## src/rtl/mips32_multicycle_ctrl.sv

```systemverilog
// Multicycle MIPS32 sequencer: Moore control FSM sharing one memory port for
// fetch and data, with retire counting and halt on illegal opcode or timeout.
module mips32_multicycle_ctrl #(
  parameter int COUNT_W  = 32,
  parameter int MAX_WAIT = 0
) (
  input  logic               clk,
  input  logic               rst,
  input  logic [5:0]         opcode,
  input  logic               mem_ready,
  output logic               mem_req,
  output logic               MemRead,
  output logic               MemWrite,
  output logic               IorD,
  output logic               IRWrite,
  output logic               PCWrite,
  output logic               PCWriteCond,
  output logic [1:0]         PCSource,
  output logic               ALUSrcA,
  output logic [1:0]         ALUSrcB,
  output logic [1:0]         ALUOp,
  output logic               RegWrite,
  output logic               RegDst,
  output logic               MemToReg,
  output logic [3:0]         state,
  output logic [COUNT_W-1:0] instr_count,
  output logic               halted,
  output logic               illegal_op,
  output logic               mem_timeout
);

  localparam int WAIT_W = (MAX_WAIT > 0) ? $clog2(MAX_WAIT + 1) : 1;

  localparam logic [5:0] OP_RTYPE = 6'b000000;
  localparam logic [5:0] OP_LW    = 6'b100011;
  localparam logic [5:0] OP_SW    = 6'b101011;
  localparam logic [5:0] OP_BEQ   = 6'b000100;
  localparam logic [5:0] OP_J     = 6'b000010;
  localparam logic [5:0] OP_ADDI  = 6'b001000;

  typedef enum logic [3:0] {
    S_FETCH   = 4'd0,
    S_DECODE  = 4'd1,
    S_MEMADDR = 4'd2,
    S_MEMRD   = 4'd3,
    S_MEMWB   = 4'd4,
    S_MEMWR   = 4'd5,
    S_EXEC    = 4'd6,
    S_RWB     = 4'd7,
    S_BRANCH  = 4'd8,
    S_JUMP    = 4'd9,
    S_ADDIEX  = 4'd10,
    S_ADDIWB  = 4'd11,
    S_HALT    = 4'd15
  } state_t;

  state_t              state_q, state_d;
  logic [COUNT_W-1:0]  count_q, count_d;
  logic [WAIT_W-1:0]   wait_q, wait_d;
  logic                illegal_q, illegal_d;
  logic                timeout_q, timeout_d;

  logic mem_state;
  logic wait_limit;
  logic stall_timeout;
  logic retire;

  assign mem_state     = (state_q == S_FETCH) || (state_q == S_MEMRD) || (state_q == S_MEMWR);
  assign wait_limit    = (MAX_WAIT > 0) && (wait_q == WAIT_W'(MAX_WAIT));
  // A late mem_ready on the limit cycle still completes the access.
  assign stall_timeout = mem_state && !mem_ready && wait_limit;

  always_comb begin
    state_d   = state_q;
    illegal_d = illegal_q;
    timeout_d = timeout_q;
    retire    = 1'b0;
    case (state_q)
      S_FETCH:   if (mem_ready) state_d = S_DECODE;
      S_DECODE: begin
        case (opcode)
          OP_LW, OP_SW: state_d = S_MEMADDR;
          OP_RTYPE:     state_d = S_EXEC;
          OP_BEQ:       state_d = S_BRANCH;
          OP_J:         state_d = S_JUMP;
          OP_ADDI:      state_d = S_ADDIEX;
          default: begin
            state_d   = S_HALT;
            illegal_d = 1'b1;
          end
        endcase
      end
      S_MEMADDR: state_d = (opcode == OP_SW) ? S_MEMWR : S_MEMRD;
      S_MEMRD:   if (mem_ready) state_d = S_MEMWB;
      S_MEMWR: begin
        if (mem_ready) begin
          state_d = S_FETCH;
          retire  = 1'b1;
        end
      end
      S_MEMWB, S_RWB, S_BRANCH, S_JUMP, S_ADDIWB: begin
        state_d = S_FETCH;
        retire  = 1'b1;
      end
      S_EXEC:    state_d = S_RWB;
      S_ADDIEX:  state_d = S_ADDIWB;
      S_HALT:    state_d = S_HALT;
      default:   state_d = S_HALT;
    endcase
    if (stall_timeout) begin
      state_d   = S_HALT;
      timeout_d = 1'b1;
    end
  end

  always_comb begin
    if (mem_state && !mem_ready && !stall_timeout) wait_d = wait_q + WAIT_W'(1);
    else                                            wait_d = '0;
    count_d = retire ? count_q + COUNT_W'(1) : count_q;
  end

  always_ff @(posedge clk or negedge rst) begin
    if (!rst) begin
      state_q   <= S_FETCH;
      count_q   <= '0;
      wait_q    <= '0;
      illegal_q <= 1'b0;
      timeout_q <= 1'b0;
    end else begin
      state_q   <= state_d;
      count_q   <= count_d;
      wait_q    <= wait_d;
      illegal_q <= illegal_d;
      timeout_q <= timeout_d;
    end
  end

  always_comb begin
    mem_req     = 1'b0;
    MemRead     = 1'b0;
    MemWrite    = 1'b0;
    IorD        = 1'b0;
    IRWrite     = 1'b0;
    PCWrite     = 1'b0;
    PCWriteCond = 1'b0;
    PCSource    = 2'b00;
    ALUSrcA     = 1'b0;
    ALUSrcB     = 2'b00;
    ALUOp       = 2'b00;
    RegWrite    = 1'b0;
    RegDst      = 1'b0;
    MemToReg    = 1'b0;
    case (state_q)
      S_FETCH: begin
        mem_req = 1'b1;
        MemRead = 1'b1;
        ALUSrcB = 2'b01;
        IRWrite = mem_ready;
        PCWrite = mem_ready;
      end
      S_DECODE:  ALUSrcB = 2'b11;
      S_MEMADDR: begin
        ALUSrcA = 1'b1;
        ALUSrcB = 2'b10;
      end
      S_MEMRD: begin
        mem_req = 1'b1;
        MemRead = 1'b1;
        IorD    = 1'b1;
      end
      S_MEMWB: begin
        RegWrite = 1'b1;
        MemToReg = 1'b1;
      end
      S_MEMWR: begin
        mem_req  = 1'b1;
        MemWrite = 1'b1;
        IorD     = 1'b1;
      end
      S_EXEC: begin
        ALUSrcA = 1'b1;
        ALUOp   = 2'b10;
      end
      S_RWB: begin
        RegWrite = 1'b1;
        RegDst   = 1'b1;
      end
      S_BRANCH: begin
        ALUSrcA     = 1'b1;
        ALUOp       = 2'b01;
        PCWriteCond = 1'b1;
        PCSource    = 2'b01;
      end
      S_JUMP: begin
        PCWrite  = 1'b1;
        PCSource = 2'b10;
      end
      S_ADDIEX: begin
        ALUSrcA = 1'b1;
        ALUSrcB = 2'b10;
      end
      S_ADDIWB:  RegWrite = 1'b1;
      default: ;
    endcase
    // Reset must silence the datapath at once, including the Mealy fetch strobes.
    if (!rst) begin
      mem_req     = 1'b0;
      MemRead     = 1'b0;
      MemWrite    = 1'b0;
      IorD        = 1'b0;
      IRWrite     = 1'b0;
      PCWrite     = 1'b0;
      PCWriteCond = 1'b0;
      PCSource    = 2'b00;
      ALUSrcA     = 1'b0;
      ALUSrcB     = 2'b00;
      ALUOp       = 2'b00;
      RegWrite    = 1'b0;
      RegDst      = 1'b0;
      MemToReg    = 1'b0;
    end
  end

  assign state       = rst ? state_q : 4'd0;
  assign instr_count = rst ? count_q : '0;
  assign halted      = rst && (state_q == S_HALT);
  assign illegal_op  = rst && illegal_q;
  assign mem_timeout = rst && timeout_q;

endmodule

```

## config.mk

```make
export PLATFORM = asap7
export DESIGN_NAME = mips32_multicycle_ctrl
export DESIGN_NICKNAME = d
export VERILOG_FILES = /design/src/rtl/mips32_multicycle_ctrl.sv
export SDC_FILE = /design/constraint.sdc
export NUM_CORES = 1
export LEC_CHECK = 0
export BUFFER_PORTS_ARGS = -buffer_cell BUFx2_ASAP7_75t_R
export CORE_MARGIN = 1.5
export CORE_UTILIZATION = 30
export CORNER = TC
export CTS_CLUSTER_SIZE = 24
export DETAILED_ROUTE_END_ITERATION = 10
export PLACE_DENSITY = 0.58
export SYNTH_ARGS = -nofsm -noshare
export SYNTH_HDL_FRONTEND = slang
export SYNTH_SLANG_ARGS = --single-unit
export TNS_END_PERCENT = 10
```

## constraint.sdc

```tcl
# times in ps, capacitances in fF
create_clock -name clk -period 384 [get_ports clk]
set_input_delay 57.6 -clock clk [delete_from_list [all_inputs] [get_ports clk]]
set_output_delay 57.6 -clock clk [all_outputs]
set_load 2 [all_outputs]
```

==> metrics.md, run 1 <==
| Metric | Value |
|---|---|
| Hold Worst Slack | `~11 ps` |
| Average instance area after synthesis | `about 0.13 um2` |
| Cells along the critical path | `INVx1 -> BUFx3 -> AND4x1 -> AO21x1 -> AND2x2 -> BUFx2` |
| Grt total ovfl | `0` |
| Simple-gate share of the synthesized area | `33.8%` |
| Initial DRC count | `62` |
| Number of nets in the layout | `394` |
| Result of the run | `finished clean` |
| Wire length of the first global-routing pass | `1370 um` |
| Sequential-to-total area share from yosys stat | `between 30% and 40%` |
| Post-synthesis compound-gate area fraction | `8.66%` |
| Longest individual stage delay on the worst path | `85 ps` |
| Hold-fix buffers at CTS | `0` |
| Critical Path End Type | `primary output` |
| CORE AREA | `~130 um2` |
| Setup TNS after final layout | `0 ps` |
| Clock latency at the later pin of the worst-skew pair | `around 56 ps` |
| Total power | `just under 0.8 mW` |
| Most frequently used flop master after synthesis | `DFFASRHQNx1_ASAP7_75t_R` |
| Area occupied by multi-input gates | `~22 um2` |
| Diodes inserted | `0` |
| Post-cts gate resize count | `0` |
| Critical Setup Path Class | `reg2out` |
| Count of input and output buffers | `63` |
| DR vias | `roughly 2,900` |
| Most repeated cell in the gate-level netlist after synthesis | `DFFASRHQNx1_ASAP7_75t_R` |
| Final HPWL DP | `between 600 and 700 um` |
| RePlAce Congestion | `around 0.52` |
| Xor and xnor fraction of the mapped netlist area | `13.4%` |
| Post-synthesis sequential element count | `37` |
| Count of H-tree levels built during CTS | `2` |
| Critical path's slowest cell | `DFFASRHQNx1_ASAP7_75t_R` |
| Top-level I/O count | `65` |
| Starting Density | `30.8%` |
| Hold violation total from the final report | `0` |
| Post-layout min period | `between 300 and 400 ps` |
| Number of library cell types mapped by synthesis | `37` |
| Number of endpoints failing setup at the final stage | `0` |
| Final design utilization | `37.8%` |
| Final period utilization | `roughly 90%` |
| Maximum clock frequency | `about 2.9 GHz` |
| Pin count of the biggest net entering global routing | `32` |
| Detail-routed via count per cell | `6.12` |
| Pleak | `between 30 and 40 nW` |
| Synthesized cell area | `approximately 39 um2` |
| Global-route usage over all layers | `roughly 5.0%` |
| Worst setup slack before clock tree synthesis | `around 66 ps` |
| Yosys top cell by area | `DFFASRHQNx1_ASAP7_75t_R` |
| Crit path required time | `roughly 330 ps` |
| Tightest slew margin relative to the limit | `about three fifths` |
| Post-synth top area share | `between 30% and 40%` |
| DRT Wirelength | `approximately 840 um` |
| Via count of the first global-routing pass | `roughly 2,700` |
| Share of cells above drive strength 1 | `39.4%` |
| Growth of design area from synthesis to finish | `22.6%` |
| Register-to-register setup slack | `~67 ps` |
| Crit-path max FO | `12` |
| First-pass detailed-route iteration total | `2` |
| Synth async-reset ratio | `100%` |
| Most used standard cells in the synthesized netlist | `37 x DFFASRHQNx1_ASAP7_75t_R, 33 x INVx1_ASAP7_75t_R, 29 x AND2x2_ASAP7_75t_R` |
| Footprint of the flip-flops and latches | `between 10 and 15 um2` |
| Arrival time worst endpoint | `290 ps` |
| Most area-consuming cells after synthesis | `DFFASRHQNx1_ASAP7_75t_R 36%, XNOR2x2_ASAP7_75t_R 11%, AND2x2_ASAP7_75t_R 6.6%, NOR2x1_ASAP7_75t_R 6.1%, AND4x1_ASAP7_75t_R 4.5%` |
| Clk sink count | `37` |
| Main combinational cell family by area after synthesis | `simple AND/OR/NAND/NOR gates` |
| Sort of element at the start of the critical path | `flip-flop` |
| Number of warnings reported in the yosys synthesis log | `1` |
| Die Height | `between 10 and 15 um` |
| Final worst setup slack | `around 37 ps` |
| Maximum ir drop on the vdd rail | `about 0.0028 V` |
| Clock tree from TritonCTS | `done` |
| Kind of path behind the tightest hold check | `in2async` |
| RSZ-0062 raised after global routing | `false` |
| Area of the die | `206 um2` |
| Worst Skew | `3.18 ps` |
| Antenna violation net count after detailed routing | `0` |
| Die Wd | `about 14 um` |
| Number of buffers created by CTS | `5` |
| Adder-cell share of the synthesized area | `less than 1%` |
| Clock input transition at the sequential cells of the worst setup and hold paths | `between 20 and 25 ps` |
| Max clock buf depth | `2` |
| Buffer cell driving the clock tree root | `BUFx4_ASAP7_75t_R` |
| Number of remaining DRC errors | `0` |
| Count of standard-cell rows | `between 40 and 50` |
| Drt wl/cell | `around 1.8 um` |
| Total of max-cap violations | `0` |
| Fill cells | `roughly 650` |
| Number of standard cells after synthesis | `288` |
| Number of setup buffers added after CTS | `0` |
| Worst Tran Pin Value | `between 100 and 150 ps` |
| Pwr/cell area | `approximately 16,000 nW/um2` |
| Final count of pins violating max slew | `0` |
-- metrics by stage --
step	area (um2)	instances
finish	47.5	468
global route	47.5	468
detailed placement	46.6	460
CTS	47.5	468
floorplan	40.3	324
global placement	46.6	460
-- path summary, 6_finish.rpt --
check                                              from                      end  cells past startpoint
worst max register to register   state_q[1]$_DFFE_PN0P_  count_q[24]$_DFFE_PN0P_                      5
worst min-delay path                                rst   count_q[8]$_DFFE_PN0P_                      1
min in group clk                              mem_ready   state_q[0]$_DFFE_PN0P_                      3
worst max-delay path             state_q[1]$_DFFE_PN0P_                 RegWrite                      6
worst min register to register  count_q[28]$_DFFE_PN0P_  count_q[28]$_DFFE_PN0P_                      1
max in group asynchronous                           rst  count_q[30]$_DFFE_PN0P_                      2
-- worst max-delay path, delay by kind of cell (launching register included) --
family / cells / cell delay, ps
compound gates: 1 / 16
buf+inv: 3 / 78
flops: 1 / 85
simple gates: 2 / 53
-- layer usage --
layer  vias up  wire length (um)  global-route usage (%)  share of wire (%)
M4          42                52                    1.84                6.2
M7           -                 0                       0                  0
M5           0                25                    1.18                3.0
M6           0                 0                       0                  0
M2        1583               366                    11.5                 43
M3         110               397                    9.76                 47
M1        1127                 -                       -                  -
-- layout by cell type (no fill, tap or decap), types with 4 or more instances in the layout --
master	netlist	layout
OAI21x1_ASAP7_75t_R	4	4
BUFx3_ASAP7_75t_R	1	8
INVx1_ASAP7_75t_R	33	33
OR2x2_ASAP7_75t_R	6	6
DFFASRHQNx1_ASAP7_75t_R	37	37
AO21x1_ASAP7_75t_R	7	7
NAND2x1_ASAP7_75t_R	5	5
AND3x1_ASAP7_75t_R	15	15
OR5x1_ASAP7_75t_R	7	7
AND5x1_ASAP7_75t_R	6	6
XNOR2x2_ASAP7_75t_R	26	26
XNOR2x1_ASAP7_75t_R	5	5
OR3x1_ASAP7_75t_R	10	10
AND4x1_ASAP7_75t_R	17	17
BUFx2_ASAP7_75t_R	15	64
TIEHIx1_ASAP7_75t_R	1	37
NOR2x1_ASAP7_75t_R	27	27
OR4x1_ASAP7_75t_R	12	12
AND2x2_ASAP7_75t_R	29	29
AOI21x1_ASAP7_75t_R	4	4
BUFx4_ASAP7_75t_R	0	5
-- report_power, final --
group	internal, mW	switching, mW
combinational	0.221	0.239
clock	0.0358	0.0382
sequential	0.179	0.0580
-- registers in the layout, indices dropped and copies added (netlist names) --
register / count
count_q: 32
state_q: 4
illegal_q: 1
-- cell families after synthesis --
| kind of cell | Yosys count |
|---|---|
| flops | 37 |
| simple gates | 138 |
| xor+xnor | 32 |
| buf+inv | 51 |
| compound gates | 27 |
| other cells | 2 |
| fa+ha+maj | 1 |
-- cell type report --
type,instances,area share (%)
tap,82,5.04
multi-input combinational,198,45.9
inverter,34,3.16
clock buffer,7,1.60
tie,38,3.50
clock inverter,1,0.154
sequential,37,29.5
timing repair buffer,71,11.1
(Power assumes the default switching activity.)
==> run 2, diff against run 1 <==
- CELL_PAD_IN_SITES_DETAIL_PLACEMENT: default -> 1
- CELL_PAD_IN_SITES_GLOBAL_PLACEMENT: default -> 1
- PLACE_DENSITY: 0.58 -> 0.68
==> run 2 against run 1 <==
Net effect:
- count of clock-buffer cells in the layout down 1
- non-clock buffer count grew 1
- wire length is 5.0% higher
- hold slack improved by 2.4 ps
- critical path type unchanged
- critical endpoint unchanged
- largest power group unchanged
==> metrics.md, run 2 (synthesis gave the netlist of run 1 again) <==
| Metric | Value |
|---|---|
| Count of standard-cell rows | `41 (unchanged)` |
| Most common cell after layout, fill and taps aside | `BUFx2_ASAP7_75t_R (unchanged)` |
| Number of remaining DRC errors | `0 (unchanged)` |
| Max clock buf depth | `2 (unchanged)` |
| Tightest slew margin relative to the limit | `61.1% (was 61.7%)` |
| Final count of pins violating max slew | `0 (unchanged)` |
| Pin count of the biggest net entering global routing | `47 (was 32)` |
| Hold violation total from the final report | `0 (unchanged)` |
| Final HPWL DP | `694 um (was 665 um)` |
| Initial DRC count | `78 (was 62)` |
| Count of input and output buffers | `63 (unchanged)` |
| Final worst setup slack | `19.4 ps (was 36.5 ps)` |
| Global-route usage over all layers | `5.33% (was 4.97%)` |
| Clock input transition at the sequential cells of the worst setup and hold paths | `24 ps (was 23 ps)` |
| Register-to-register setup slack | `62 ps (was 67 ps)` |
| Total power | `0.770 mW (was 0.771 mW)` |
| Kind of path behind the tightest hold check | `in2async (unchanged)` |
| Top-level I/O count | `65 (unchanged)` |
| Crit path required time | `326 ps (about the same)` |
| Share of cells above drive strength 1 | `39.5% (was 39.4%)` |
| Area of the die | `206 um2 (unchanged)` |
| Clock tree from TritonCTS | `done (unchanged)` |
| Post-layout min period | `365 ps (was 347 ps)` |
| Critical Setup Path Class | `reg2out (unchanged)` |
| Die Wd | `14.4 um (unchanged)` |
| Detail-routed via count per cell | `6.13 (was 6.12)` |
| Number of endpoints failing setup at the final stage | `0 (unchanged)` |
| DR vias | `2,877 (was 2,862)` |
| Worst setup slack before clock tree synthesis | `61.0 ps (was 66.0 ps)` |
| Wire length of the first global-routing pass | `1440 um (was 1370 um)` |
| Grt total ovfl | `0 (unchanged)` |
| Crit-path max FO | `12 (unchanged)` |
| Buffer cell driving the clock tree root | `BUFx4_ASAP7_75t_R (unchanged)` |
| Logic pwr share | `59.5% (was 59.6%)` |
| Fraction of power consumed by the clock network | `9.1% (was 9.6%)` |
| Launching element of the worst setup path | `state_q[3]$_DFFE_PN0P_ (was state_q[1]$_DFFE_PN0P_)` |
| Fill cells | `766 (was 648)` |
| Growth of design area from synthesis to finish | `22.8% (was 22.6%)` |
| Pleak | `34.4 nW (was 34.3 nW)` |
| Maximum ir drop on the vdd rail | `0.00301 V (was 0.00281 V)` |
| Total of max-cap violations | `0 (unchanged)` |
| Pwr/cell area | `16,200 nW/um2 (about the same)` |
| Clk sink count | `37 (unchanged)` |
| Sw frac | `44.3% (was 43.5%)` |
| Sort of element at the start of the critical path | `flip-flop (unchanged)` |
| Diodes inserted | `0 (unchanged)` |
| Setup TNS after final layout | `0 ps (unchanged)` |
| Final design utilization | `37.9% (was 37.8%)` |
| Arrival time worst endpoint | `307 ps (was 290 ps)` |
| Count of H-tree levels built during CTS | `2 (unchanged)` |
| Antenna violation net count after detailed routing | `0 (unchanged)` |
| Drt wl/cell | `1.88 um (was 1.80 um)` |
| Via count of the first global-routing pass | `2,825 (was 2,740)` |
| DRT Wirelength | `884 um (was 842 um)` |
| RePlAce Congestion | `0.501 (was 0.523)` |
| Portion of total power attributed to sequential cells | `31.4% (was 30.8%)` |
| Worst Skew | `3.50 ps (was 3.18 ps)` |
| Number of nets in the layout | `395 (was 394)` |
| Total internal power | `0.429 mW (was 0.436 mW)` |
| Critical Path End Type | `primary output (unchanged)` |
| Top library cells by usage in the layout, fill and taps aside | `65 x BUFx2_ASAP7_75t_R, 37 x DFFASRHQNx1_ASAP7_75t_R, 37 x TIEHIx1_ASAP7_75t_R (was 64 x BUFx2_ASAP7_75t_R, 37 x DFFASRHQNx1_ASAP7_75t_R, 37 x TIEHIx1_ASAP7_75t_R)` |
| Worst Tran Pin Value | `124 ps (was 123 ps)` |
| First-pass detailed-route iteration total | `2 (unchanged)` |
| RSZ-0062 raised after global routing | `false (unchanged)` |
| Clock latency at the later pin of the worst-skew pair | `57 ps (was 56 ps)` |
| Startpoint of the most critical register-to-register path | `state_q[3]$_DFFE_PN0P_ (was state_q[1]$_DFFE_PN0P_)` |
| Final period utilization | `94.9% (was 90.5%)` |
| Net switching power figure | `0.341 mW (was 0.335 mW)` |
| Register ranked first by flip-flop count | `count_q (unchanged)` |
| Die Height | `14.4 um (unchanged)` |
| Result of the run | `finished clean (unchanged)` |
| Post-cts gate resize count | `0 (unchanged)` |
| Maximum clock frequency | `2.74 GHz (was 2.88 GHz)` |
| CORE AREA | `126 um2 (unchanged)` |
| Flip-flop count of the largest register after layout | `32 (unchanged)` |
| Number of buffers created by CTS | `5 (unchanged)` |
| Biggest regs | `count_q (32), state_q (4), illegal_q (1) (unchanged)` |
| Starting Density | `30.8% (unchanged)` |
## run 2: cell count changes in the layout (fill, tap and decap cells not counted), sizes merged
cell and change:
INV +1
## run 2: path summary, 6_finish.rpt
| check | endpoint | depth (start not counted) |
|---|---|---|
| max | RegWrite | 6 |
| min | state_q[2]$_DFFE_PN0P_ | 2 |
| max reg2reg | count_q[30]$_DFFE_PN0P_ | 5 |
| min reg2reg | count_q[28]$_DFFE_PN0P_ | 1 |
| max in group asynchronous | count_q[0]$_DFFE_PN0P_ | 3 |
| min in group clk | state_q[0]$_DFFE_PN0P_ | 3 |
## run 2: repair_timing
| action | in CTS | in global routing |
|---|---|---|
| hold endpoints to repair | 3 | 0 |
| setup buffers | 0 | 0 |
| hold buffers | 1 | 0 |
| setup endpoints to repair | 0 | 0 |
## run 2: worst max-delay path, cell delays in order (launching register included)
cell and delay (ps):
DFFASRHQNx1_ASAP7_75t_R 97, INVx1_ASAP7_75t_R 31, BUFx3_ASAP7_75t_R 32, AND4x1_ASAP7_75t_R 32
AO21x1_ASAP7_75t_R 16, AND2x2_ASAP7_75t_R 19, BUFx2_ASAP7_75t_R 21
## run 2: final cells by class
cell class                      count  area, um2  share of cell area, %
Sequential cell                    37       14.0                   29.5
Clock inverter                      2      0.175                  0.368
Timing Repair Buffer               72       5.42                   11.4
Multi-Input combinational cell    198       21.8                   45.8
Tie cell                           38       1.66                   3.50
Inverter                           34       1.50                   3.16
Clock buffer                        6      0.583                   1.23
Tap cell                           82       2.39                   5.03
## run 2: layer usage
layer / track usage, % / wire [um] / up-vias / part of all wire [%]
M1: - / - / 1132 / -
M2: 11.4 / 350 / 1568 / 40
M3: 11.1 / 440 / 138 / 50
M4: 1.97 / 64 / 39 / 7.2
M5: 1.44 / 29 / 0 / 3.3
M6: 0 / 0 / 0 / 0
M7: 0 / 0 / - / 0
## run 2: metrics by stage
| step | hold slack, ps | cells | instance area [um2] |
|---|---|---|---|
| detailed placement | 62.0 | 460 | 46.7 |
| global placement | 62.1 | 460 | 46.7 |
| finish | 13.3 | 469 | 47.5 |
| floorplan | 36.4 | 324 | 40.3 |
| CTS | 12.8 | 469 | 47.5 |
| global route | 12.8 | 469 | 47.5 |
## run 2: power by group through the flow
stage | clock network, mW | logic, mW | registers [mW]
global placement | 0 | 0.460 | 0.245
detailed placement | 0 | 0.461 | 0.246
CTS | 0.0722 | 0.463 | 0.243
floorplan | 0 | 0.388 | 0.228
global route | 0.0762 | 0.486 | 0.247
finish | 0.0704 | 0.458 | 0.242
==> run 3, diff against run 2 <==
- HOLD_SLACK_MARGIN: default -> 8.0
- PLACE_DENSITY: 0.68 -> default
- PLACE_DENSITY_LB_ADDON: default -> 0.1
==> run 3 against run 2 <==
Net effect:
- cell count increased by 0.21%
- wire length increased by 4.1%
- sequential share of layout area decreased by 0.072 points
- via count increased by 1.3%
- sequential power about the same
- critical endpoint unchanged
- flip-flop and latch count unchanged
- worst setup slack improved by 10 ps
- critical path type unchanged
- combinational power increased by 1%
- register-to-register slack got worse by 5 ps
==> metrics.md, run 3 (synthesis gave the netlist of run 1 again) <==
| Metric | Value |
|---|---|
| Result of the run | `finished clean (unchanged)` |
| Number of remaining DRC errors | `0 (unchanged)` |
| RSZ-0062 raised after global routing | `false (unchanged)` |
| Final period utilization | `92.3% (was 94.9%)` |
| Hold violation total from the final report | `0 (unchanged)` |
| Post-cts gate resize count | `0 (unchanged)` |
| Die Height | `14.4 um (unchanged)` |
| Area of the die | `206 um2 (unchanged)` |
| Tightest slew margin relative to the limit | `60.5% (was 61.1%)` |
| Max clock buf depth | `2 (unchanged)` |
| Via count of the first global-routing pass | `2,770 (was 2,825)` |
| Worst Tran Pin Value | `127 ps (was 124 ps)` |
| Critical Path End Type | `primary output (unchanged)` |
| Growth of design area from synthesis to finish | `23.1% (was 22.8%)` |
| DR vias | `2,913 (was 2,877)` |
| Total power | `0.780 mW (was 0.770 mW)` |
| Number of endpoints failing setup at the final stage | `0 (unchanged)` |
| Sort of element at the start of the critical path | `flip-flop (unchanged)` |
| Crit-path max FO | `12 (unchanged)` |
| Clock latency at the later pin of the worst-skew pair | `57 ps (about the same)` |
| First-pass detailed-route iteration total | `2 (unchanged)` |
| Top library cells by usage in the layout, fill and taps aside | `64 x BUFx2_ASAP7_75t_R, 37 x DFFASRHQNx1_ASAP7_75t_R, 37 x TIEHIx1_ASAP7_75t_R (was 65 x BUFx2_ASAP7_75t_R, 37 x DFFASRHQNx1_ASAP7_75t_R, 37 x TIEHIx1_ASAP7_75t_R)` |
| Startpoint of the most critical register-to-register path | `state_q[3]$_DFFE_PN0P_ (unchanged)` |
| DRT Wirelength | `920 um (was 884 um)` |
| Buffer cell driving the clock tree root | `BUFx4_ASAP7_75t_R (unchanged)` |
| Diodes inserted | `0 (unchanged)` |
| Critical Setup Path Class | `reg2out (unchanged)` |
| Number of nets in the layout | `396 (was 395)` |
| Wire length of the first global-routing pass | `1450 um (was 1440 um)` |
| Cell Count Post-Placement | `461 (was 460)` |
| Kind of path behind the tightest hold check | `in2async (unchanged)` |
| Final HPWL DP | `712 um (was 694 um)` |
| Number of buffers created by CTS | `5 (unchanged)` |
| Detail-routed via count per cell | `6.20 (was 6.13)` |
| Pwr/cell area | `16,400 nW/um2 (was 16,200 nW/um2)` |
| Launching element of the worst setup path | `state_q[1]$_DFFE_PN0P_ (was state_q[3]$_DFFE_PN0P_)` |
| RePlAce Congestion | `0.508 (was 0.501)` |
| Biggest regs | `count_q (32), state_q (4), illegal_q (1) (unchanged)` |
| Setup TNS after final layout | `0 ps (unchanged)` |
| Clock input transition at the sequential cells of the worst setup and hold paths | `24 ps (about the same)` |
| Standard cell area after detailed placement | `46.7 um2 (about the same)` |
| Post-layout min period | `355 ps (was 365 ps)` |
| Count of H-tree levels built during CTS | `2 (unchanged)` |
| Clock tree from TritonCTS | `done (unchanged)` |
| Total of max-cap violations | `0 (unchanged)` |
| Grt total ovfl | `0 (unchanged)` |
| Pin count of the biggest net entering global routing | `38 (was 47)` |
| Arrival time worst endpoint | `297 ps (was 307 ps)` |
| Register ranked first by flip-flop count | `count_q (unchanged)` |
| Number of setup buffers added after CTS | `0 (unchanged)` |
| Clk sink count | `37 (unchanged)` |
| Pleak | `34.5 nW (was 34.4 nW)` |
| Drt wl/cell | `1.96 um (was 1.88 um)` |
| Global-route usage over all layers | `5.40% (was 5.33%)` |
| Die Wd | `14.4 um (unchanged)` |
| Final count of pins violating max slew | `0 (unchanged)` |
| Initial DRC count | `54 (was 78)` |
| Maximum ir drop on the vdd rail | `0.00238 V (was 0.00301 V)` |
| Maximum clock frequency | `2.82 GHz (was 2.74 GHz)` |
| CORE AREA | `126 um2 (unchanged)` |
| Post-layout instance count excluding filler cells | `470 (was 469)` |
| Count of standard-cell rows | `41 (unchanged)` |
| Antenna violation net count after detailed routing | `0 (unchanged)` |
| Flip-flop count of the largest register after layout | `32 (unchanged)` |
| Share of cells above drive strength 1 | `39.7% (was 39.5%)` |
| Fin area | `47.6 um2 (was 47.5 um2)` |
| Crit path required time | `326 ps (about the same)` |
| Worst Skew | `3.97 ps (was 3.50 ps)` |
| Count of input and output buffers | `63 (unchanged)` |
| Hold-fix buffers at CTS | `1 (unchanged)` |
| Starting Density | `30.8% (unchanged)` |
| Most common cell after layout, fill and taps aside | `BUFx2_ASAP7_75t_R (unchanged)` |
| Top-level I/O count | `65 (unchanged)` |
==> run 3: cell count changes in the layout (fill, tap and decap cells not counted) <==
cell,change
BUFx2_ASAP7_75t_R,-1
INVx5_ASAP7_75t_R,-1
BUFx3_ASAP7_75t_R,+2
BUFx8_ASAP7_75t_R,+1
INVx4_ASAP7_75t_R,+1
BUFx6f_ASAP7_75t_R,-1
==> run 3: worst paths after layout <==
path                                           end  slack [ps]  cells past startpoint
setup / recovery                          RegWrite          29                      6
hold / removal               illegal_q$_DFFE_PN0P_          25                      2
setup reg to reg           count_q[30]$_DFFE_PN0P_          57                      5
hold reg to reg            count_q[28]$_DFFE_PN0P_          63                      1
max in group asynchronous   state_q[3]$_DFFE_PN0P_         266                      3
min in group clk            state_q[0]$_DFFE_PN0P_          30                      3
==> run 3: area by class of cell <==
type / instances / area, um2
repair buffers: 73 / 5.45
tie cells: 38 / 1.66
clock buffers: 6 / 0.685
multi-input cells: 198 / 21.8
clock inverters: 2 / 0.160
fillers: 787 / 77.9
flip-flops and latches: 37 / 14.0
inverters: 34 / 1.50
well taps: 82 / 2.39
==> run 3: metal layers <==
metal  wire [um]  global-route usage, %
M2           387                   11.8
M3           444                   11.0
M4            53                   1.91
M5            33                   1.63
M6             0                      0
M7             0                      0
==> run 3: worst max-delay path: stages, from the launching register on <==
cell	delay, ps
DFFASRHQNx1_ASAP7_75t_R	89
INVx1_ASAP7_75t_R	23
BUFx3_ASAP7_75t_R	33
AND4x1_ASAP7_75t_R	35
AO21x1_ASAP7_75t_R	17
AND2x2_ASAP7_75t_R	19
BUFx2_ASAP7_75t_R	22
==> run 3: power by group <==
part           switching [mW]  internal [mW]  total, mW
registers              0.0613          0.179      0.241
clock network          0.0412         0.0346     0.0758
logic                   0.241          0.223      0.463
total                   0.343          0.437      0.780
==> run 3: metrics by stage <==
| stage | hold slack [ps] | setup slack [ps] | utilization, % |
|---|---|---|---|
| after floorplan | 36.4 | 84.7 | - |
| after global placement | 63.8 | 61.1 | 37.2 |
| after detailed placement | 64.6 | 56.0 | 37.2 |
| after CTS | 23.9 | 29.6 | 38.0 |
| after global routing | 24.7 | 17.9 | 38.0 |
| final | 25.1 | 29.5 | 38.0 |
